The PDK used here is ASAP7 with modified .lib files: the timing, capacitance and power values were changed, while the .lef, .gds and wire RC files are unchanged. All results below are for the modified .lib, and differ from what the original PDK gives.

## src/rtl/link_pkg.sv

```systemverilog
// Shared types and sizing helpers for the subnode link master and its arbiter.
package link_pkg;

  typedef enum logic [2:0] {
    IDLE = 3'd0,
    SEL  = 3'd1,
    SEND = 3'd2,
    WAIT = 3'd3,
    RECV = 3'd4,
    DONE = 3'd5
  } link_state_t;

  localparam int DEFAULT_TIMEOUT = 4096;

  function automatic int msg_width(input int nb);
    return 32 * nb;
  endfunction

  function automatic int key_width(input int nk);
    return 32 * nk;
  endfunction

endpackage

```

## src/rtl/rr_arb2.sv

```systemverilog
// Two-requester round-robin arbiter; the pointer remembers the last granted client.
module rr_arb2 (
  input  logic       clk,
  input  logic       rst_n,
  input  logic [1:0] req,
  input  logic       grant_en,
  output logic [1:0] gnt
);

  // last == 1 means client 1 was served last, so client 0 has priority
  logic last;

  always_comb begin
    gnt = 2'b00;
    if (last) begin
      if (req[0])      gnt = 2'b01;
      else if (req[1]) gnt = 2'b10;
    end else begin
      if (req[1])      gnt = 2'b10;
      else if (req[0]) gnt = 2'b01;
    end
  end

  always_ff @(posedge clk or negedge rst_n) begin
    if (!rst_n) begin
      last <= 1'b1;
    end else if (grant_en && (gnt != 2'b00)) begin
      last <= gnt[1];
    end
  end

endmodule

```

## src/rtl/subnode_link_master.sv

```systemverilog
// Serial link sequencer: arbitrates two clients, shifts {msg,key} out, collects the result.
// Optional WAIT-state watchdog enabled by defining LINK_WATCHDOG_EN.
module subnode_link_master
  import link_pkg::*;
#(
  parameter int NK      = 8,
  parameter int NB      = 4,
  parameter int TIMEOUT = DEFAULT_TIMEOUT
) (
  input  logic              in_clk,
  input  logic              rst_n,
  input  logic [1:0]        req,
  input  logic [32*NB-1:0]  msg0,
  input  logic [32*NB-1:0]  msg1,
  input  logic [32*NK-1:0]  key0,
  input  logic [32*NK-1:0]  key1,
  output logic [1:0]        gnt,
  output logic [1:0]        done,
  output logic              err,
  output logic [32*NB-1:0]  res_data,
  output logic              busy,
  output logic              cs,
  output logic              in_valid,
  output logic              sdi,
  input  logic              sdo,
  input  logic              sub_out_valid,
  output logic [2:0]        dbg_state
);

  localparam int MSG_W = msg_width(NB);
  localparam int KEY_W = key_width(NK);
  localparam int TOT_W = MSG_W + KEY_W;
  localparam int CNT_W = $clog2(TOT_W + 1);

  link_state_t      state_q, state_d;
  logic [TOT_W-1:0] sh_q;
  logic [CNT_W-1:0] cnt_q;
  logic [MSG_W-2:0] rx_q;
  logic [MSG_W-1:0] res_q;
  logic [1:0]       gnt_q;
  logic [1:0]       arb_gnt;
  logic             timeout_hit;

  rr_arb2 u_arb (
    .clk      (in_clk),
    .rst_n    (rst_n),
    .req      (req),
    .grant_en (state_q == IDLE),
    .gnt      (arb_gnt)
  );

`ifdef LINK_WATCHDOG_EN
  localparam int WD_W = $clog2(TIMEOUT + 1);
  logic [WD_W-1:0] wd_q;
  logic            err_q;

  assign timeout_hit = (wd_q == WD_W'(TIMEOUT - 1));

  always_ff @(posedge in_clk or negedge rst_n) begin
    if (!rst_n) begin
      wd_q  <= '0;
      err_q <= 1'b0;
    end else begin
      if (state_q != WAIT) wd_q <= '0;
      else                 wd_q <= wd_q + 1'b1;
      if (state_q == IDLE)
        err_q <= 1'b0;
      else if (state_q == WAIT && !sub_out_valid && timeout_hit)
        err_q <= 1'b1;
    end
  end

  assign err = (state_q == DONE) & err_q;
`else
  assign timeout_hit = 1'b0;
  assign err         = 1'b0;
`endif

  always_ff @(posedge in_clk or negedge rst_n) begin
    if (!rst_n) state_q <= IDLE;
    else        state_q <= state_d;
  end

  always_comb begin
    state_d = state_q;
    case (state_q)
      IDLE: if (arb_gnt != 2'b00) state_d = SEL;
      SEL:  state_d = SEND;
      SEND: if (cnt_q == CNT_W'(TOT_W - 1)) state_d = WAIT;
      WAIT: begin
        if (sub_out_valid)    state_d = RECV;
        else if (timeout_hit) state_d = DONE;
      end
      RECV: if (cnt_q == '0) state_d = DONE;
      DONE: state_d = IDLE;
      default: state_d = IDLE;
    endcase
  end

  always_ff @(posedge in_clk or negedge rst_n) begin
    if (!rst_n) begin
      sh_q  <= '0;
      cnt_q <= '0;
      rx_q  <= '0;
      res_q <= '0;
      gnt_q <= 2'b00;
    end else begin
      case (state_q)
        IDLE: begin
          gnt_q <= arb_gnt;
          cnt_q <= '0;
          if (arb_gnt[1])      sh_q <= {msg1, key1};
          else if (arb_gnt[0]) sh_q <= {msg0, key0};
        end
        SEND: begin
          sh_q  <= {sh_q[TOT_W-2:0], 1'b0};
          cnt_q <= cnt_q + 1'b1;
        end
        WAIT: begin
          if (sub_out_valid) begin
            rx_q  <= {rx_q[MSG_W-3:0], sdo};
            cnt_q <= CNT_W'(MSG_W - 2);
          end else if (timeout_hit) begin
            res_q <= '0;
          end
        end
        RECV: begin
          // Bit count decides the end of capture; sub_out_valid is not rechecked here
          rx_q  <= {rx_q[MSG_W-3:0], sdo};
          cnt_q <= cnt_q - 1'b1;
          if (cnt_q == '0) res_q <= {rx_q, sdo};
        end
        DONE: gnt_q <= 2'b00;
        default: ;
      endcase
    end
  end

  assign busy      = (state_q != IDLE);
  assign cs        = !(state_q inside {SEL, SEND, WAIT, RECV});
  assign in_valid  = (state_q == SEND);
  assign sdi       = in_valid & sh_q[TOT_W-1];
  assign gnt       = (state_q == DONE) ? 2'b00 : gnt_q;
  assign done      = (state_q == DONE) ? gnt_q : 2'b00;
  assign res_data  = res_q;
  assign dbg_state = state_q;

endmodule
```

## config.mk

```make
export PLATFORM = asap7
export DESIGN_NAME = subnode_link_master
export DESIGN_NICKNAME = d
export VERILOG_FILES = /design/src/rtl/link_pkg.sv /design/src/rtl/rr_arb2.sv /design/src/rtl/subnode_link_master.sv
export SDC_FILE = /design/constraint.sdc
export NUM_CORES = 1
export LEC_CHECK = 0
export ABC_CLOCK_PERIOD_IN_PS = 890
export BUFFER_PORTS_ARGS = -buffer_cell BUFx2_ASAP7_75t_R
export CORE_MARGIN = 1.5
export CORE_UTILIZATION = 30
export CORNER = TC
export CTS_BUF_LIST = BUFx16f_ASAP7_75t_R
export DETAILED_ROUTE_END_ITERATION = 6
export SLEW_MARGIN = 20
export SYNTH_ARGS = -nofsm -noshare
export SYNTH_HDL_FRONTEND = slang
export SYNTH_SLANG_ARGS = --single-unit
export TC_NLDM_LIB_FILES = /design/modified/asap7sc7p5t_AO_RVT_TT_nldm_211120.lib /design/modified/asap7sc7p5t_INVBUF_RVT_TT_nldm_220122.lib /design/modified/asap7sc7p5t_OA_RVT_TT_nldm_211120.lib /design/modified/asap7sc7p5t_SIMPLE_RVT_TT_nldm_211120.lib /design/modified/asap7sc7p5t_SEQ_RVT_TT_nldm_220123.lib
```

## constraint.sdc

```tcl
# times in ps, capacitances in fF
create_clock -name in_clk -period 890 [get_ports in_clk]
set_input_delay 44.5 -clock in_clk [delete_from_list [all_inputs] [get_ports in_clk]]
set_output_delay 44.5 -clock in_clk [all_outputs]
set_load 0.5 [all_outputs]
```

## asap7_excerpts/config.mk

```make
# Excerpt of asap7/config.mk
# A value set with ?= is a default, which the design's own settings replace.
export DONT_USE_CELLS          = *x1p*_ASAP7* *xp*_ASAP7*
export DONT_USE_CELLS          += SDF* ICG*
export IO_PLACER_H             ?= M4
export IO_PLACER_V             ?= M5
export PLACE_DENSITY ?= 0.60
export MIN_ROUTING_LAYER       ?= M2
export MIN_CLK_ROUTING_LAYER   ?= M4
export MAX_ROUTING_LAYER       ?= M7
```

## asap7_excerpts/tech.lef

```lef
# Excerpt of asap7/lef/asap7_tech_1x_201209.lef
LAYER M2
  TYPE ROUTING ;
  DIRECTION HORIZONTAL ;
  WIDTH 0.018 ;
  PITCH 0.045 0.036 ;
END M2
LAYER M3
  TYPE ROUTING ;
  DIRECTION VERTICAL ;
  PITCH 0.036 ;
  WIDTH 0.018 ;
END M3
LAYER M4
  TYPE ROUTING ;
  DIRECTION HORIZONTAL ;
  PITCH 0.048 ;
  WIDTH 0.024 ;
END M4
LAYER M5
  TYPE ROUTING ;
  DIRECTION VERTICAL ;
  PITCH 0.048 ;
  WIDTH 0.024 ;
END M5
LAYER M6
  TYPE ROUTING ;
  DIRECTION HORIZONTAL ;
  PITCH 0.064 ;
  WIDTH 0.032 ;
END M6
LAYER M7
  TYPE ROUTING ;
  DIRECTION VERTICAL ;
  PITCH 0.064 ;
  WIDTH 0.032 ;
  TYPE ROUTING ;
  DIRECTION VERTICAL ;
END M7
# Excerpt of asap7/lef/asap7sc7p5t_28_R_1x_220121a.lef
SITE asap7sc7p5t
  CLASS CORE ;
  SIZE 0.054 BY 0.270 ;
END asap7sc7p5t
```

## asap7_excerpts/setRC.tcl

```tcl
# Excerpt of asap7/setRC.tcl
# kohm/um and fF/um, for estimates until the routed wires are extracted.
set_layer_rc -layer M2 -resistance 4.62311E-02 -capacitance 1.84542E-01
set_layer_rc -layer M3 -resistance 3.63251E-02 -capacitance 1.53955E-01
set_layer_rc -layer M4 -resistance 2.03083E-02 -capacitance 1.89434E-01
set_layer_rc -layer M5 -resistance 1.93005E-02 -capacitance 1.71593E-01
set_layer_rc -layer M6 -resistance 1.18619E-02 -capacitance 1.76146E-01
set_layer_rc -layer M7 -resistance 1.25311E-02 -capacitance 1.47030E-01
set_wire_rc -signal -resistance 3.23151E-02 -capacitance 1.73323E-01
set_wire_rc -clock -resistance 5.13971E-02 -capacitance 1.44549E-01
```

## asap7_excerpts/modified/cells.lib

```liberty
/* modified .lib: these are not the original PDK's values */
/* An excerpt, not the whole library; the values are the modified ones that the flow read. It holds,
   for a selection of cell families, the type with the most instances after synthesis (run 1). It
   also covers part of the worst setup path after synthesis (run 1). Some of that path's arcs have
   their delay table, with only the index points near the path's slews and loads. Where several
   tables fit an arc's edges, the slowest sets its delay; tables that set no delay on this path are
   left out. Further tables are examples, with their first few index points only. All files have the
   units and conditions of the first. Other cells, attributes and tables are omitted. */
/* /design/modified/asap7sc7p5t_AO_RVT_TT_nldm_211120.lib (modified) */
library (asap7sc7p5t_AO_RVT_TT_nldm_211120) {
  delay_model : table_lookup;
  capacitive_load_unit (1,ff);
  leakage_power_unit : "1pW";
  time_unit : "1ps";
  voltage_unit : "1V";
  nom_voltage : 0.7;
  lu_table_template (delay_template_7x7_x1) {
    variable_1 : input_net_transition;
    variable_2 : total_output_net_capacitance;
  }
  power_lut_template (power_template_7x7_x1) {
    variable_1 : input_transition_time;
    variable_2 : total_output_net_capacitance;
  }
  cell (AO211x2_ASAP7_75t_R) {
    area : 0.23328;
    pin (Y) {
      direction : output;
      function : "(A1 * A2) + (B) + (C)";
      timing () {
        related_pin : "A2";
        timing_sense : positive_unate;
        timing_type : combinational;
        cell_fall (delay_template_7x7_x1) {
          index_1 ("10, 20, 40");
          index_2 ("1.44, 2.88");
          values ( \
            "20.193, 22.9663", \
            "21.9438, 24.7126", \
            "24.7937, 27.607" \
          );
        }
      }
    }
    pin (A1) {
      direction : input;
      capacitance : 0.922745;
    }
    pin (A2) {
      direction : input;
      capacitance : 0.869438;
    }
    pin (B) {
      direction : input;
      capacitance : 0.836537;
    }
    pin (C) {
      direction : input;
      capacitance : 0.877066;
    }
  }
  cell (AO21x1_ASAP7_75t_R) {
    area : 0.08748;
    leakage_power () {
      value : 135.893;
    }
    pin (Y) {
      direction : output;
      function : "(A1 * A2) + (B)";
      internal_power () {
        related_pin : "B";
        when : "(!A1 * !A2)";
        rise_power (power_template_7x7_x1) {
          index_1 ("5, 10, 20");
          index_2 ("0.72, 1.44, 2.88");
          values ( \
            "0.0990506, 0.103023, 0.106276", \
            "0.0949738, 0.0987223, 0.102094", \
            "0.0909793, 0.0941385, 0.098394" \
          );
        }
      }
    }
    pin (A1) {
      direction : input;
      capacitance : 0.567145;
    }
    pin (A2) {
      direction : input;
      capacitance : 0.58142;
    }
    pin (B) {
      direction : input;
      capacitance : 0.582152;
    }
  }
}
/* /design/modified/asap7sc7p5t_INVBUF_RVT_TT_nldm_220122.lib (modified) */
library (asap7sc7p5t_INVBUF_RVT_TT_nldm_211120) {
  lu_table_template (delay_template_7x7_x1) {
    variable_1 : input_net_transition;
    variable_2 : total_output_net_capacitance;
  }
  cell (BUFx2_ASAP7_75t_R) {
    area : 0.0729;
    leakage_power () {
      value : 162.347;
    }
    pin (Y) {
      direction : output;
      function : "A";
      timing () {
        related_pin : "A";
        timing_sense : positive_unate;
        timing_type : combinational;
        cell_fall (delay_template_7x7_x1) {
          index_1 ("10, 20, 40");
          index_2 ("1.44, 2.88, 5.76, 11.52");
          values ( \
            "15.3173, 17.6508, 21.651, 29.0068", \
            "18.1141, 20.3825, 24.3318, 31.7651", \
            "23.0062, 25.4004, 29.4163, 36.8018" \
          );
        }
      }
    }
    pin (A) {
      direction : input;
      capacitance : 0.544965;
    }
  }
  cell (INVx1_ASAP7_75t_R) {
    area : 0.04374;
    leakage_power () {
      value : 40.927;
    }
    pin (Y) {
      direction : output;
      function : "!A";
      timing () {
        related_pin : "A";
        timing_sense : negative_unate;
        timing_type : combinational;
        cell_fall (delay_template_7x7_x1) {
          index_1 ("5, 10, 20, 40, 80, 160");
          index_2 ("1.44, 2.88");
          values ( \
            "7.38867, 11.5087", \
            "8.94045, 13.0564", \
            "11.7694, 16.1935", \
            "15.6839, 21.6332", \
            "20.8718, 29.213", \
            "27.4902, 39.0416" \
          );
        }
      }
    }
    pin (A) {
      direction : input;
      capacitance : 0.756312;
    }
  }
}
/* /design/modified/asap7sc7p5t_OA_RVT_TT_nldm_211120.lib (modified) */
library (asap7sc7p5t_OA_RVT_TT_nldm_211120) {
  lu_table_template (delay_template_7x7_x1) {
    variable_1 : input_net_transition;
    variable_2 : total_output_net_capacitance;
  }
  cell (OA211x2_ASAP7_75t_R) {
    area : 0.11664;
    pin (Y) {
      direction : output;
      function : "(A1 * B * C) + (A2 * B * C)";
      timing () {
        related_pin : "A2";
        timing_sense : positive_unate;
        timing_type : combinational;
        cell_fall (delay_template_7x7_x1) {
          index_1 ("10, 20");
          index_2 ("1.44, 2.88");
          values ( \
            "24.6653, 27.6342", \
            "26.8451, 29.8108" \
          );
        }
      }
    }
    pin (A1) {
      direction : input;
      capacitance : 0.429521;
    }
    pin (A2) {
      direction : input;
      capacitance : 0.454879;
    }
    pin (B) {
      direction : input;
      capacitance : 0.346555;
    }
    pin (C) {
      direction : input;
      capacitance : 0.35592;
    }
  }
  cell (OA21x2_ASAP7_75t_R) {
    area : 0.10206;
    leakage_power () {
      value : 113.806;
    }
    pin (Y) {
      direction : output;
      function : "(A1 * B) + (A2 * B)";
    }
    pin (A1) {
      direction : input;
      capacitance : 0.488122;
    }
    pin (A2) {
      direction : input;
      capacitance : 0.514704;
    }
    pin (B) {
      direction : input;
      capacitance : 0.503936;
    }
  }
}
/* /design/modified/asap7sc7p5t_SIMPLE_RVT_TT_nldm_211120.lib (modified) */
library (asap7sc7p5t_SIMPLE_RVT_TT_nldm_211120) {
  lu_table_template (delay_template_7x7_x1) {
    variable_1 : input_net_transition;
    variable_2 : total_output_net_capacitance;
  }
  power_lut_template (power_template_7x7_x1) {
    variable_1 : input_transition_time;
    variable_2 : total_output_net_capacitance;
  }
  cell (AND2x2_ASAP7_75t_R) {
    area : 0.08748;
    leakage_power () {
      value : 149.786;
    }
    pin (Y) {
      direction : output;
      function : "(A * B)";
      timing () {
        related_pin : "B";
        timing_sense : positive_unate;
        timing_type : combinational;
        cell_rise (delay_template_7x7_x1) {
          index_1 ("5, 10, 20, 40");
          index_2 ("1.44, 2.88");
          values ( \
            "15.7038, 18.6298", \
            "17.044, 19.9644", \
            "19.513, 22.4118", \
            "23.6403, 26.61" \
          );
        }
      }
      internal_power () {
        related_pin : "B";
        rise_power (power_template_7x7_x1) {
          index_1 ("5, 10, 20");
          index_2 ("1.44, 2.88, 5.76");
          values ( \
            "0.124319, 0.129947, 0.13571", \
            "0.121918, 0.127484, 0.133379", \
            "0.117592, 0.120823, 0.125964" \
          );
        }
      }
    }
    pin (A) {
      direction : input;
      capacitance : 0.502659;
    }
    pin (B) {
      direction : input;
      capacitance : 0.547375;
    }
  }
  cell (FAx1_ASAP7_75t_R) {
    area : 0.20412;
    leakage_power () {
      value : 216.433;
    }
    pin (CON) {
      direction : output;
      function : "(!A * !B) + (!A * !CI) + (!B * !CI)";
      timing () {
        related_pin : "CI";
        timing_sense : negative_unate;
        timing_type : combinational;
        when : "(!A * B)";
        cell_rise (delay_template_7x7_x1) {
          index_1 ("20, 40");
          index_2 ("1.44, 2.88, 5.76");
          values ( \
            "36.2285, 50.4971, 78.9912", \
            "44.4799, 58.7552, 87.0694" \
          );
        }
      }
    }
    pin (SN) {
      direction : output;
      function : "(A * B * !CI) + (A * !B * CI) + (!A * B * CI) + (!A * !B * !CI)";
    }
    pin (A) {
      direction : input;
      capacitance : 1.91831;
    }
    pin (B) {
      direction : input;
      capacitance : 2.09655;
    }
    pin (CI) {
      direction : input;
      capacitance : 1.56918;
    }
  }
  cell (NAND2x1_ASAP7_75t_R) {
    area : 0.08748;
    leakage_power () {
      value : 83.9367;
    }
    pin (Y) {
      direction : output;
      function : "(!A) + (!B)";
      timing () {
        related_pin : "A";
        timing_sense : negative_unate;
        timing_type : combinational;
        cell_rise (delay_template_7x7_x1) {
          index_1 ("5, 10, 20");
          index_2 ("0.72, 1.44");
          values ( \
            "9.33939, 12.0072", \
            "10.8833, 13.6386", \
            "14.1756, 16.879" \
          );
        }
      }
    }
    pin (A) {
      direction : input;
      capacitance : 1.00008;
    }
    pin (B) {
      direction : input;
      capacitance : 1.00023;
    }
  }
  cell (NOR2x1_ASAP7_75t_R) {
    area : 0.08748;
    leakage_power () {
      value : 88.6278;
    }
    pin (Y) {
      direction : output;
      function : "(!A * !B)";
      timing () {
        related_pin : "A";
        timing_sense : negative_unate;
        timing_type : combinational;
        cell_rise (delay_template_7x7_x1) {
          index_1 ("5, 10");
          index_2 ("0.72, 1.44");
          values ( \
            "8.35653, 10.8827", \
            "9.71036, 12.2565" \
          );
        }
      }
    }
    pin (A) {
      direction : input;
      capacitance : 1.02139;
    }
    pin (B) {
      direction : input;
      capacitance : 1.03752;
    }
  }
  cell (OR3x1_ASAP7_75t_R) {
    area : 0.08748;
    leakage_power () {
      value : 95.8229;
    }
    pin (Y) {
      direction : output;
      function : "(A) + (B) + (C)";
      timing () {
        related_pin : "A";
        timing_sense : positive_unate;
        timing_type : combinational;
        cell_rise (delay_template_7x7_x1) {
          index_1 ("5, 10");
          index_2 ("0.72, 1.44, 2.88");
          values ( \
            "15.3004, 18.8197, 25.5078", \
            "17.2275, 20.7401, 27.4388" \
          );
        }
      }
    }
    pin (A) {
      direction : input;
      capacitance : 0.786707;
    }
    pin (B) {
      direction : input;
      capacitance : 0.735572;
    }
    pin (C) {
      direction : input;
      capacitance : 0.735953;
    }
  }
  cell (TIEHIx1_ASAP7_75t_R) {
    area : 0.04374;
    leakage_power () {
      value : 0.613783;
    }
    pin (H) {
      direction : output;
      function : "1";
    }
  }
  cell (XNOR2x2_ASAP7_75t_R) {
    area : 0.16038;
    leakage_power () {
      value : 257.825;
    }
    pin (Y) {
      direction : output;
      function : "(A * B) + (!A * !B)";
      timing () {
        related_pin : "A";
        timing_sense : positive_unate;
        timing_type : combinational;
        when : "B";
        cell_rise (delay_template_7x7_x1) {
          index_1 ("5, 10");
          index_2 ("1.44, 2.88");
          values ( \
            "18.5456, 21.6754", \
            "19.5234, 22.6529" \
          );
        }
      }
    }
    pin (A) {
      direction : input;
      capacitance : 1.13801;
    }
    pin (B) {
      direction : input;
      capacitance : 1.10021;
    }
  }
}
/* /design/modified/asap7sc7p5t_SEQ_RVT_TT_nldm_220123.lib (modified) */
library (asap7sc7p5t_SEQ_RVT_TT_nldm_220123) {
  lu_table_template (delay_template_7x7) {
    variable_1 : input_net_transition;
    variable_2 : total_output_net_capacitance;
  }
  power_lut_template (passive_power_template_7x1) {
    variable_1 : input_transition_time;
  }
  cell (DFFASRHQNx1_ASAP7_75t_R) {
    area : 0.37908;
    leakage_power () {
      value : 326.067;
    }
    pin (QN) {
      direction : output;
      function : "IQN";
      timing () {
        related_pin : "CLK";
        timing_sense : non_unate;
        timing_type : rising_edge;
        cell_rise (delay_template_7x7) {
          index_1 ("5, 10");
          index_2 ("2.88, 5.76");
          values ( \
            "52.6513, 64.078", \
            "54.0516, 65.4791" \
          );
        }
      }
    }
    pin (CLK) {
      direction : input;
      capacitance : 0.518447;
      internal_power () {
        when : "(!D * !RESETN * !SETN * !QN)";
        rise_power (passive_power_template_7x1) {
          index_1 ("5, 10");
          values ( \
            "0.253663, 0.250903" \
          );
        }
      }
    }
    pin (D) {
      direction : input;
      capacitance : 0.62908;
    }
    pin (RESETN) {
      direction : input;
      capacitance : 0.828565;
    }
    pin (SETN) {
      direction : input;
      capacitance : 1.20898;
    }
    ff (IQN,IQNN) {
      clear : "!SETN";
      clocked_on : "CLK";
      next_state : "!D";
      preset : "!RESETN";
    }
  }
}
```

Results with the modified .lib:
# Yosys cells after proc, flatten, opt, wreduce, memory -nomap -nowiden
# Cells that the tools add are included.
# op_classes
addsub	2
n_eq_ne	11
mux	20
bitwise	1
reduce_logical	16
# op_table
operator	count
$mux 384	2
$pmux 384 s2	1
$pmux 127 s2	1
$mux 127	1
$pmux 9 s4	1
$pmux 3 s5	1
$mux 2	6
$mux 3	4
$add 9x1->9 const B	1
$eq 9x9->1 const B	1
$logic_not 9->1	1
$mux 9	1
$sub 9x1->9 const B	1
$reduce_and 2->1	4
$reduce_bool 2->1	4
$reduce_bool 4->1	2
$eq 3x2->1 const B	2
$eq 3x3->1 const B	2
$ne 2x2->1 const B	3
$pmux 2 s2	1
$reduce_and 4->1	1
$eq 3x1->1 const B	1
$logic_not 3->1	1
$ne 3x3->1 const B	1
other kinds (6)	6
# word_totals
register_bits	654
out_inout_bits	140

# Logic depth before layout (Yosys ltp)
# Gate-level depths: netlist (run 1).
# logic_depth
word_depth	6
mapped_depth	13
depth_no_buf	10

# Modules after synthesis
# A second synthesis (run 1) with hierarchy kept.
# unflattened
cells_unflattened	3600
hier_area_um2	518.348
# by_module_without_submodules
mod	instances	cells_per_inst	area_each_um2
subnode_link_master	1	3592	517.371
rr_arb2	1	8	0.977

# Worst setup path before layout (run 1)
# OpenSTA, ideal clock, no wires.
# synth_path
path_kind	flip-flop to flip-flop
start	register state_q[0], in the netlist dbg_state[0]
end	register cnt_q[8]
arrival_ps	343.3
required_time_ps	873.2
slack_ps	530.0
stages_incl_launch_ff	13
synth_period_minus_slack_ps	360.0
cell_sequence	DFFASRHQNx1 -> AND2x2 -> AND2x2 -> INVx1 -> BUFx2 -> BUFx2 -> FAx1 -> INVx1 -> AO211x2 -> AO22x1 -> AO21x1 -> OA211x2 -> AOI21x1
# synth_between
elab_chain_len	3
word_cells_on_any_way	8
# synth_rtl
element	line	source
start: declaration	subnode_link_master.sv:35	link_state_t state_q, state_d;
start signal: assignment	subnode_link_master.sv:81	else state_q <= state_d;
$eq 3x2->1 (tied with other cells)	subnode_link_master.sv:108	case (state_q)
$reduce_bool 4->1 (no source line) or $ne 2x2->1 (tied branches)	--	
$reduce_and 2->1 (no source line)	--	
end signal: assignment	subnode_link_master.sv:117	cnt_q <= cnt_q + 1'b1;
end signal: assignment	subnode_link_master.sv:122	cnt_q <= CNT_W'(MSG_W - 2);
end signal: assignment	subnode_link_master.sv:130	cnt_q <= cnt_q - 1'b1;
end: declaration	subnode_link_master.sv:37	logic [CNT_W-1:0] cnt_q;
# Several ways; a longest one is shown, not always the timed one.
# A chain may end at the register's enable or synchronous reset.

# Worst setup path in the final report (run 1)
# layout_path
start	register state_q[2], in the netlist dbg_state[2]
end	register cnt_q[8]
# The elaborated chain is that of the path after synthesis.

# The excerpt's cells in the synthesized netlist (run 1)
# synth_cell_usage
cell_type	count	area_um2
DFFASRHQNx1	654	247.918
AO21x1	527	46.102
AND2x2	391	34.205
OA21x2	274	27.964
BUFx2	214	15.601
INVx1	145	6.342
NAND2x1	12	1.050
NOR2x1	8	0.700
OR3x1	6	0.525
OA211x2	3	0.350
AO211x2	1	0.233
FAx1	1	0.204
XNOR2x2	1	0.160
TIEHIx1	1	0.044
types not in the excerpt (30)	1038	127.108
all cells	3276	508.507

# Worst setup path after synthesis (run 1), arc by arc
# OpenSTA, ideal clock, no wires.
# synth_launch
path_kind	flip-flop to flip-flop
launch_clock_arrival_ps	0.0
# synth_path_arcs
cell_type	pins	edges	input_slew_ps	fanout	load_cap_fF	arc_delay_ps	t_out_ps
DFFASRHQNx1	CLK->QN	rise->rise	0.0	4	3.85	55.1	55.1
AND2x2	B->Y	rise->rise	38.4	4	2.58	25.7	80.8
AND2x2	B->Y	rise->rise	14.0	2	1.30	17.8	98.5
INVx1	A->Y	rise->fall	9.1	3	2.11	10.6	109.1
BUFx2	A->Y	fall->fall	14.3	10	5.18	22.0	131.1
BUFx2	A->Y	fall->fall	16.6	10	6.65	24.6	155.7
FAx1	CI->CON	fall->rise	20.2	5	3.56	57.4	213.0
INVx1	A->Y	rise->fall	104.0	3	1.95	26.1	239.2
AO211x2	A2->Y	fall->fall	30.3	2	1.40	23.3	262.5
AO22x1	B1->Y	fall->fall	8.6	4	2.25	25.8	288.3
AO21x1	B->Y	fall->fall	17.0	2	1.38	21.3	309.6
OA211x2	A2->Y	fall->fall	11.3	1	1.16	24.4	333.9
AOI21x1	B->Y	fall->rise	11.0	1	0.63	9.3	343.3
# synth_capture
arrival_ps	343.3
required_time_ps	873.2
slack_ps	530.0

Results with the modified .lib:
==> impl_metrics.toml, run 1 <==
[power_and_ir_drop]
power_mw = 4.218
power.static_leakage_nw = 483.7
power_density_nw_per_um2 = 6753
ir_drop_uv = 2971

[routing]
wl_m3_mm = 6.531
drtPass1Iterations = 4
remaining_drc_errors = 0
vias_per_cell = 7.503
wl_mm = 14.68
wl_m2_mm = 5.416
route.m4.wl_mm = 1.764
drt_iter0_markers = 1141
ant_nets = 0
num_vias = 39130
post_drt_wl_per_cell_um = 2.815

[critical_path]
cpLargestDelayFamily = "buffers and inverters"
r2r_end = "cnt_q[8]$_DFFE_PN0P_"
crit_buf_inv = 3
cp-start-kind = "flop"
worstSetupEndpointType = "flop"
critPathRequiredTime_ps = 940
crit_fanout = 67
max_stage_delay_ps = 115
ff2ff_path_depth = 10
reg2reg_slack_ps = 354
worst_path_max_delay_cell = "FAx1"
crit_arrival_ps = 585
path_class = "reg2reg"
critical_path.cell_chain = "INVx4 -> AND2x2 -> INVx3 -> FAx1 -> INVx1 -> AO211x2 -> AO22x1 -> AO21x1 -> OA211x2 -> AOI21x1"
r2r-start = "dbg_state[2]$_DFFE_PN0P_"

[sta]
period_minus_slack_ps = 535.5
finalCritPeriodShare = 0.6017
fmax_mhz = 1867
worst_pin_slew_ps = 295.1
finalHoldViolations = 0
rsz0062_at_grt = "false"
setup_viol = 0
worst_slack_ps = 354.5
hold_slack_ps = 5.535
final.setup_skew_ps = 8.293
finalMaxSlewViolations = 0
fin_setup_tns_ps = 0
maxSlewHeadroom = 0.07796

[yosys]
syn_inst = 3276
ys_seq_area_frac = 0.4875
synth-seq-cells = 654
synthTopCellsByCount = "DFFASRHQNx1 (654), AO21x1 (527), AND2x2 (391)"
yosys-top-cells-area = "DFFASRHQNx1 (49%), AO21x1 (9.1%), AOI22x1 (7.5%)"
yosysMostFrequentCell = "DFFASRHQNx1"
ys_warn_count = 1
syn_area_um2 = 508.5
avgSynthCellArea_um2 = 0.1552
synth_top_area_cell = "DFFASRHQNx1"
synth_top_area_share = 0.4875
synth_ff_type = "DFFASRHQNx1"
synth_cell_types = 44
async_flop_share = 1.000

[floorplan]
start_util = 0.3011
die_y_um = 44.17
num_rows = 152
fp.coreArea_um2 = 1689
die_width_um = 44.17
num_io_pins = 914
die_area_um2 = 1951

[placement]
dpl.hpwl_mm = 10.64
gp_congestion = 0.5948
pre_cts_ws_ps = 375.4
place_inst = 4954
port_buffers = 912

[cts]
path_clk_slew_ps = 13
cts_buffers = 39
cts.path.max_buffers = 3
cts-htree-levels = 2
cts-root-buf = "BUFx16f"
clk_latency_ps = 67
cts.sinks = 654
tritoncts = "built"

[cells_and_area]
seq_area_um2 = 247.9
nets = 5579
diodes = 0
syn_to_final_growth_pct = 22.84
multi_input_area_um2 = 224.9
fillers = 8076
finalNonFillerCells = 5215
drive_above_1_share = 0.3910

[outcome]
status = "completed"

[global_route]
track_usage = 0.08647
grt_max_degree = 197
grt-ovfl-total = 0
grt_first_pass_wirelength_mm = 21.40
grt_pass1_vias = 35580

[job]
cap_violations = 0

[worst_hold_path]
hp-class = "in2async"
[where the power goes]
group	switching, mW	internal (mW)
clock network	0.354	0.258
logic	1.08	0.988
registers	0.314	1.22
total	1.75	2.47
[per-layer routing]
metal | up-vias | share of wire | track usage
M1 | 13960 | - | -
M2 | 21930 | 0.37 | 0.1965
M3 | 2654 | 0.44 | 0.1585
M4 | 580 | 0.12 | 0.03989
M5 | 6 | 0.066 | 0.03342
M6 | 0 | 0 | 0
M7 | - | 0 | 0
[stage by stage]
stage,instance area [µm²],util
after floorplan,537.1,-
after global placement,590.6,0.3497
after detailed placement,591.0,0.3500
after CTS,620.8,0.3676
after global routing,624.7,0.3699
final,624.7,0.3699
[how the worst max path moves through the flow]
stage | start | end | slack, ps | cells after the start
6_report | dbg_state[2]$_DFFE_PN0P_ | cnt_q[8]$_DFFE_PN0P_ | 354 | 10
5_1_grt | dbg_state[2]$_DFFE_PN0P_ | cnt_q[8]$_DFFE_PN0P_ | 338 | 10
4_1_cts | dbg_state[2]$_DFFE_PN0P_ | sh_q[357]$_DFFE_PN0P_ | 366 | 7
3_5_place_dp | dbg_state[2]$_DFFE_PN0P_ | sh_q[361]$_DFFE_PN0P_ | 375 | 7
3_3_place_gp | dbg_state[2]$_DFFE_PN0P_ | cnt_q[5]$_DFFE_PN0P_ | 358 | 9
2_1_floorplan | dbg_state[0]$_DFFE_PN0P_ | cnt_q[8]$_DFFE_PN0P_ | 530 | 12
[area by class of cell]
type / count / share of cell area
clock buffers: 44 / 0.02259
clock inverters: 27 / 0.004015
inverters: 149 / 0.01078
multi-input cells: 2162 / 0.3601
flip-flops and latches: 654 / 0.3969
well taps: 381 / 0.01779
tie cells: 655 / 0.04587
repair buffers: 1143 / 0.1420
[state kept, by name, summed over array words and instances, names as in the netlist]
signal and cells:
cnt_q 9, u_arb.last 1, rx_q 127, res_data 128, sh_q 384, gnt_q 2
dbg_state 3
[cell usage in the layout (no fill, tap or decap), types with 6 or more instances in the layout]
master	synthesis	routed
BUFx2	214	1092
AND2x2	391	391
OAI22x1	124	124
AOI22x1	260	260
NOR2x1	8	8
OR3x1	6	6
BUFx3	44	23
BUFx24	0	9
OAI21x1	6	6
BUFx16f	0	45
INVx1	145	158
AND3x1	266	266
AO21x1	527	526
AOI21x1	256	256
BUFx6f	3	14
DFFASRHQNx1	654	654
TIEHIx1	1	654
OA21x2	274	274
NAND2x1	12	12
[worst reg2reg max path, stage by stage (launching register included)]
cell and delay (ps):
DFFASRHQNx1 92, INVx4 31, AND2x2 44, INVx3 60
FAx1 151, INVx1 33, AO211x2 25, AO22x1 27
AO21x1 23, OA211x2 25, AOI21x1 10
[what timing repair did]
action                    CTS  global route
hold buffers              181             0
setup buffers               0             0
hold endpoints to repair  219             0
gates resized for setup     0             0
[kinds of logic (layout without fill, tap and decap cells)]
| group | count (synthesis) | after routing | share of synthesized area |
|---|---|---|---|
| xor+xnor | 1 | 1 | 0.0003154 |
| other cells | 2 | 655 | 0.0001720 |
| simple gates | 696 | 696 | 0.1207 |
| fa+ha+maj | 1 | 1 | 0.0004014 |
| compound gates | 1464 | 1464 | 0.3209 |
| buf+inv | 458 | 1363 | 0.07002 |
| flops | 654 | 654 | 0.4875 |
Note: power is estimated with default switching activity, not from simulation.
==> inputs of run 2 (changes only) <==
Settings changed: ABC_CLOCK_PERIOD_IN_PS 890 to 489.
Clock period 890 ps to 489 ps, I/O delays scaled along.
Results with the modified .lib:
==> run 2 against run 1 <==
  * Combinational power is 90% higher
  * Clock power is 78% higher
  * Cell count is 17% higher
  * Utilization is 3.8 points higher
==> impl_metrics.toml, run 2 (synthesis results as in run 1) <==
[critical_path]
critPathRequiredTime_ps = 465
worstSetupEndpointType = "primary output"
critical_path.cell_chain = "INVx3 -> OR3x1 -> INVx8 -> BUFx6f -> BUFx2"
cp-start-kind = "flop"
crit_arrival_ps = 449
cpLargestDelayFamily = "buffers and inverters"
crit_cells = 5
worst_path_max_delay_cell = "OR3x1"
ff2ff_path_depth = 10
path_class = "reg2out"
crit_buf_inv = 4
max_stage_delay_ps = 98
crit_fanout = 38

[placement]
port_buffers = 912
gp_congestion = 0.5848
dpl.hpwl_mm = 10.92
placed_area_um2 = 595.2

[sta]
finalMaxSlewViolations = 0
final.setup_skew_ps = 9.166
fin_setup_tns_ps = 0
period_minus_slack_ps = 473.7
finalHoldViolations = 0
maxSlewHeadroom = 0.1790
worst_pin_slew_ps = 262.7
rsz0062_at_grt = "false"
fmax_mhz = 2111
setup_viol = 0
finalCritPeriodShare = 0.9688

[cts]
cts-htree-levels = 2
tritoncts = "built"
cts.sinks = 654
cts_buffers = 40
path_clk_slew_ps = 14
cts-root-buf = "BUFx16f"
clk_latency_ps = 66
cts.path.max_buffers = 3

[worst_hold_path]
hold_depth = 3
hp-class = "in2reg"

[routing]
wl_mm = 15.53
drt_iter0_markers = 1074
wl_m3_mm = 7.044
num_vias = 43390
remaining_drc_errors = 0
ant_nets = 0
post_drt_wl_per_cell_um = 2.538
wl_m2_mm = 5.599
vias_per_cell = 7.092
drtPass1Iterations = 4
route.m4.wl_mm = 1.938

[power_and_ir_drop]
ir_drop_uv = 5012
power.static_leakage_nw = 555.6
power_density_nw_per_um2 = 11350
power_mw = 7.818

[floorplan]
fp.coreArea_um2 = 1689
die_y_um = 44.17
num_rows = 152
die_area_um2 = 1951
num_io_pins = 914
die_width_um = 44.17
start_util = 0.3011

[global_route]
track_usage = 0.09166
grt-ovfl-total = 0
grt_first_pass_wirelength_mm = 22.98
grt_max_degree = 138
grt_pass1_vias = 40350

[cells_and_area]
fillers = 8112
syn_to_final_growth_pct = 35.51
mostFrequentLayoutCells = "BUFx2 (1965), DFFASRHQNx1 (654), TIEHIx1 (654)"
final_common_cell = "BUFx2"
largest_reg_flops = 384
utilization = 0.4081
multi_input_area_um2 = 224.9
fin_area_um2 = 689.1
seq_area_um2 = 247.9
top_register = "sh_q"
drive_above_1_share = 0.4875
nets = 6484
diodes = 0

[outcome]
status = "completed"

[job]
cap_violations = 0
-- run 2: cell count changes in the layout (fill, tap and decap cells not counted), moves of 2 or more --
cell	previous run	this run
INVx3	4	10
INVx1	158	154
BUFx3	23	44
INVx5	4	1
BUFx2	1092	1965
BUFx6f	14	30
BUFx16f	45	42
INVx2	4	6
BUFx24	9	3
-- run 2: worst min-delay path, cell delays in order --
cell and delay, ps:
BUFx2 12, AO21x1 22, OA21x2 20
-- run 2: per-layer routing --
metal	global-route usage	share of wire
M2	0.2095	0.36
M3	0.1717	0.45
M4	0.03872	0.12
M5	0.03270	0.061
M6	0	0
M7	0	0
-- run 2: what timing repair did --
action / CTS / global route
endpoints found under the hold margin: 453 / 40
hold buffers: 1015 / 40
setup buffers: 0 / 0
-- run 2: layout make-up --
cell class	count	share of cell area
Multi-Input combinational cell	2162	0.3264
Tap cell	381	0.01612
Sequential cell	654	0.3598
Timing Repair Buffer	2047	0.2231
Inverter	149	0.009775
Clock buffer	42	0.01955
Clock inverter	28	0.003703
Tie cell	655	0.04158
-- run 2: per-stage QoR --
| stage | cells | worst slack (ps) | hold slack [ps] |
|---|---|---|---|
| 2_1_floorplan | 3929 | 129.0 | 2.849 |
| 3_3_place_gp | 4991 | 79.45 | 44.09 |
| 3_5_place_dp | 4991 | 80.00 | 42.82 |
| 4_1_cts | 6076 | 25.24 | -13.37 |
| 5_1_grt | 6118 | 2.909 | 0.04768 |
| 6_report | 6118 | 15.26 | 5.615 |
-- run 2: power breakdown --
group	total (mW)	internal, mW	switching (mW)
logic	3.94	1.88	2.06
clock network	1.09	0.449	0.639
registers	2.79	2.23	0.564
-- run 2: worst paths after layout --
kind	slack, ps	endpoint	from
max	15	in_valid	dbg_state[0]$_DFFE_PN0P_
min	6	sh_q[212]$_DFFE_PN0P_	key0[212]
max reg2reg	72	cnt_q[8]$_DFFE_PN0P_	dbg_state[0]$_DFFE_PN0P_
min reg2reg	40	rx_q[4]$_DFFE_PN0P_	rx_q[3]$_DFFE_PN0P_
max in group asynchronous	380	sh_q[300]$_DFFE_PN0P_	rst_n
min in group asynchronous	9	res_data[109]$_DFFE_PN0P_	rst_n
==> inputs of run 3 (changes only) <==
Settings changed: CORE_ASPECT_RATIO from default to 1.5.
Results with the modified .lib:
==> run 3 against run 2 <==
  * Hold slack worse by 0.98 ps
  * Combinational power up 2%
  * Worst setup slack better by 46 ps
  * Fmax rose by 11%
  * Global-route usage grew 0.32 points
  * Cell area rose by 0.88%
  * Die area rose by 0.26%
  * Clock power fell by 4%
  * Sequential share of layout area decreased by 0.31 points
  * Flip-flop and latch count is the same
  * Largest power group unchanged
==> impl_metrics.toml, run 3 (synthesis results as in run 1) <==
[cts]
cts-hold-fix-buffers = 1033
cts-htree-levels = 2
clk_latency_ps = 67
post-cts-setup-buffer-count = 0
cts.path.max_buffers = 3
cts-root-buf = "BUFx16f"
cts_buffers = 37
post_cts_resize_count = 0
path_clk_slew_ps = 14
tritoncts = "built"
cts.sinks = 654

[worst_hold_path]
hold_path_end = "sh_q[201]$_DFFE_PN0P_"
min-delay-start = "key0[201]"
hp-class = "in2reg"
hold_depth = 3

[critical_path]
r2r_end = "cnt_q[8]$_DFFE_PN0P_"
reg2reg_slack_ps = 98
ff2ff_path_depth = 10
crit_fanout = 52
path_class = "reg2out"
max_stage_delay_ps = 88
r2r-start = "dbg_state[0]$_DFFE_PN0P_"
cp-start-kind = "flop"
critPathRequiredTime_ps = 465
worst_path_max_delay_cell = "DFFASRHQNx1"
worstSetupEndpointType = "primary output"
crit_arrival_ps = 404
critical_path.cell_chain = "INVx3 -> OR3x1 -> BUFx10 -> INVx8 -> BUFx3 -> BUFx2"

[cells_and_area]
fin_area_um2 = 695.1
mostFrequentLayoutCells = "BUFx2 (1987), DFFASRHQNx1 (654), TIEHIx1 (654)"
syn_to_final_growth_pct = 36.70
diodes = 0
fillers = 8026
nets = 6518
largest_reg_flops = 384
final_common_cell = "BUFx2"
drive_above_1_share = 0.4899
multi_input_area_um2 = 224.9
seq_area_um2 = 247.9
top_register = "sh_q"

[sta]
fin_setup_tns_ps = 0
finalMaxSlewViolations = 0
rsz0062_at_grt = "false"
period_minus_slack_ps = 428.0
maxSlewHeadroom = 0.1512
finalCritPeriodShare = 0.8752
final.setup_skew_ps = 7.490
fmax_mhz = 2337
finalHoldViolations = 0
worst_pin_slew_ps = 271.6
setup_viol = 0

[placement]
gp_congestion = 0.6112
placed_area_um2 = 599.5
dpl.hpwl_mm = 11.35
port_buffers = 912

[global_route]
top_usage_layer = "M2"
m2_usage = 0.2128
grt_first_pass_wirelength_mm = 23.64
track_usage = 0.09483
grt_max_degree = 138
grt-ovfl-total = 0
globalRoutem4Util = 0.03896
grt_pass1_vias = 40670
grtUsagem3 = 0.1832

[power_and_ir_drop]
power_mw = 7.841
power_density_nw_per_um2 = 11280
power.static_leakage_nw = 563.6
ir_drop_uv = 7318

[floorplan]
fp.coreArea_um2 = 1687
num_rows = 186
die_area_um2 = 1956
start_util = 0.3015
die_y_um = 53.42
num_io_pins = 914
die_width_um = 36.62

[routing]
post_drt_wl_per_cell_um = 2.567
remaining_drc_errors = 0
ant_nets = 0
wl_m3_mm = 7.408
wl_m2_mm = 5.729
drt_iter0_markers = 1029
num_vias = 43890
vias_per_cell = 7.040
wl_mm = 16.00
drtPass1Iterations = 4
route.m4.wl_mm = 1.994

[job]
cap_violations = 0

[outcome]
status = "completed"
run 3: cell types whose count changed in the layout (fill, tap and decap cells not counted):
cell,delta
BUFx6f,-5
BUFx24,+3
BUFx10,+6
BUFx3,+10
BUFx8,-1
BUFx2,+22
CKINVDCx10,-1
INVx3,-2
INVx1,+3
INVx2,-3
run 3: per-stage QoR:
stage | instances | utilization | setup WS [ps] | hold slack (ps)
floorplan | 3929 | - | 129.0 | 2.849
global placement | 5086 | 0.3549 | 104.1 | 37.39
detailed placement | 5088 | 0.3554 | 103.9 | 39.50
CTS | 6186 | 0.4088 | 52.30 | -14.15
global route | 6235 | 0.4121 | 42.00 | 0.6164
finish | 6235 | 0.4121 | 61.01 | 4.631
run 3: layer usage:
layer  vias up  share of wire
M7           -              0
M6           0              0
M5           2          0.054
M4         483           0.12
M3        3093           0.46
M2       24480           0.36
M1       15840              -
run 3: where the power goes:
part	leakage, nW	switching (mW)	internal, mW
registers	133	0.568	2.23
logic	405	2.08	1.92
clock network	25.5	0.624	0.425
total	564	3.28	4.57
run 3: critical path, delay by kind of cell (launching register included):
| family | cells | cell delay (ps) |
|---|---|---|
| buffers and inverters | 5 | 165 |
| DFF | 1 | 88 |
| and+or+nand+nor | 1 | 49 |
run 3: final cells by class:
cell class              instances  share of cell area
clock inverters                25            0.002894
flip-flops and latches        654              0.3566
repair buffers               2084              0.2280
inverters                     149            0.009690
clock buffers                  40             0.01846
multi-input cells            2162              0.3235
well taps                     466             0.01955
tie cells                     655             0.04121
run 3: worst max path at each step:
stage                                        start                   end  slack, ps  cells past startpoint
after floorplan           dbg_state[0]$_DFFE_PN0P_  cnt_q[8]$_DFFE_PN0P_        129                     12
after global placement    dbg_state[0]$_DFFE_PN0P_  cnt_q[8]$_DFFE_PN0P_        104                     10
after detailed placement  dbg_state[0]$_DFFE_PN0P_  cnt_q[8]$_DFFE_PN0P_        104                     10
after CTS                 dbg_state[0]$_DFFE_PN0P_              in_valid         52                      6
after global routing      dbg_state[0]$_DFFE_PN0P_              in_valid         42                      6
final                     dbg_state[0]$_DFFE_PN0P_              in_valid         61                      6
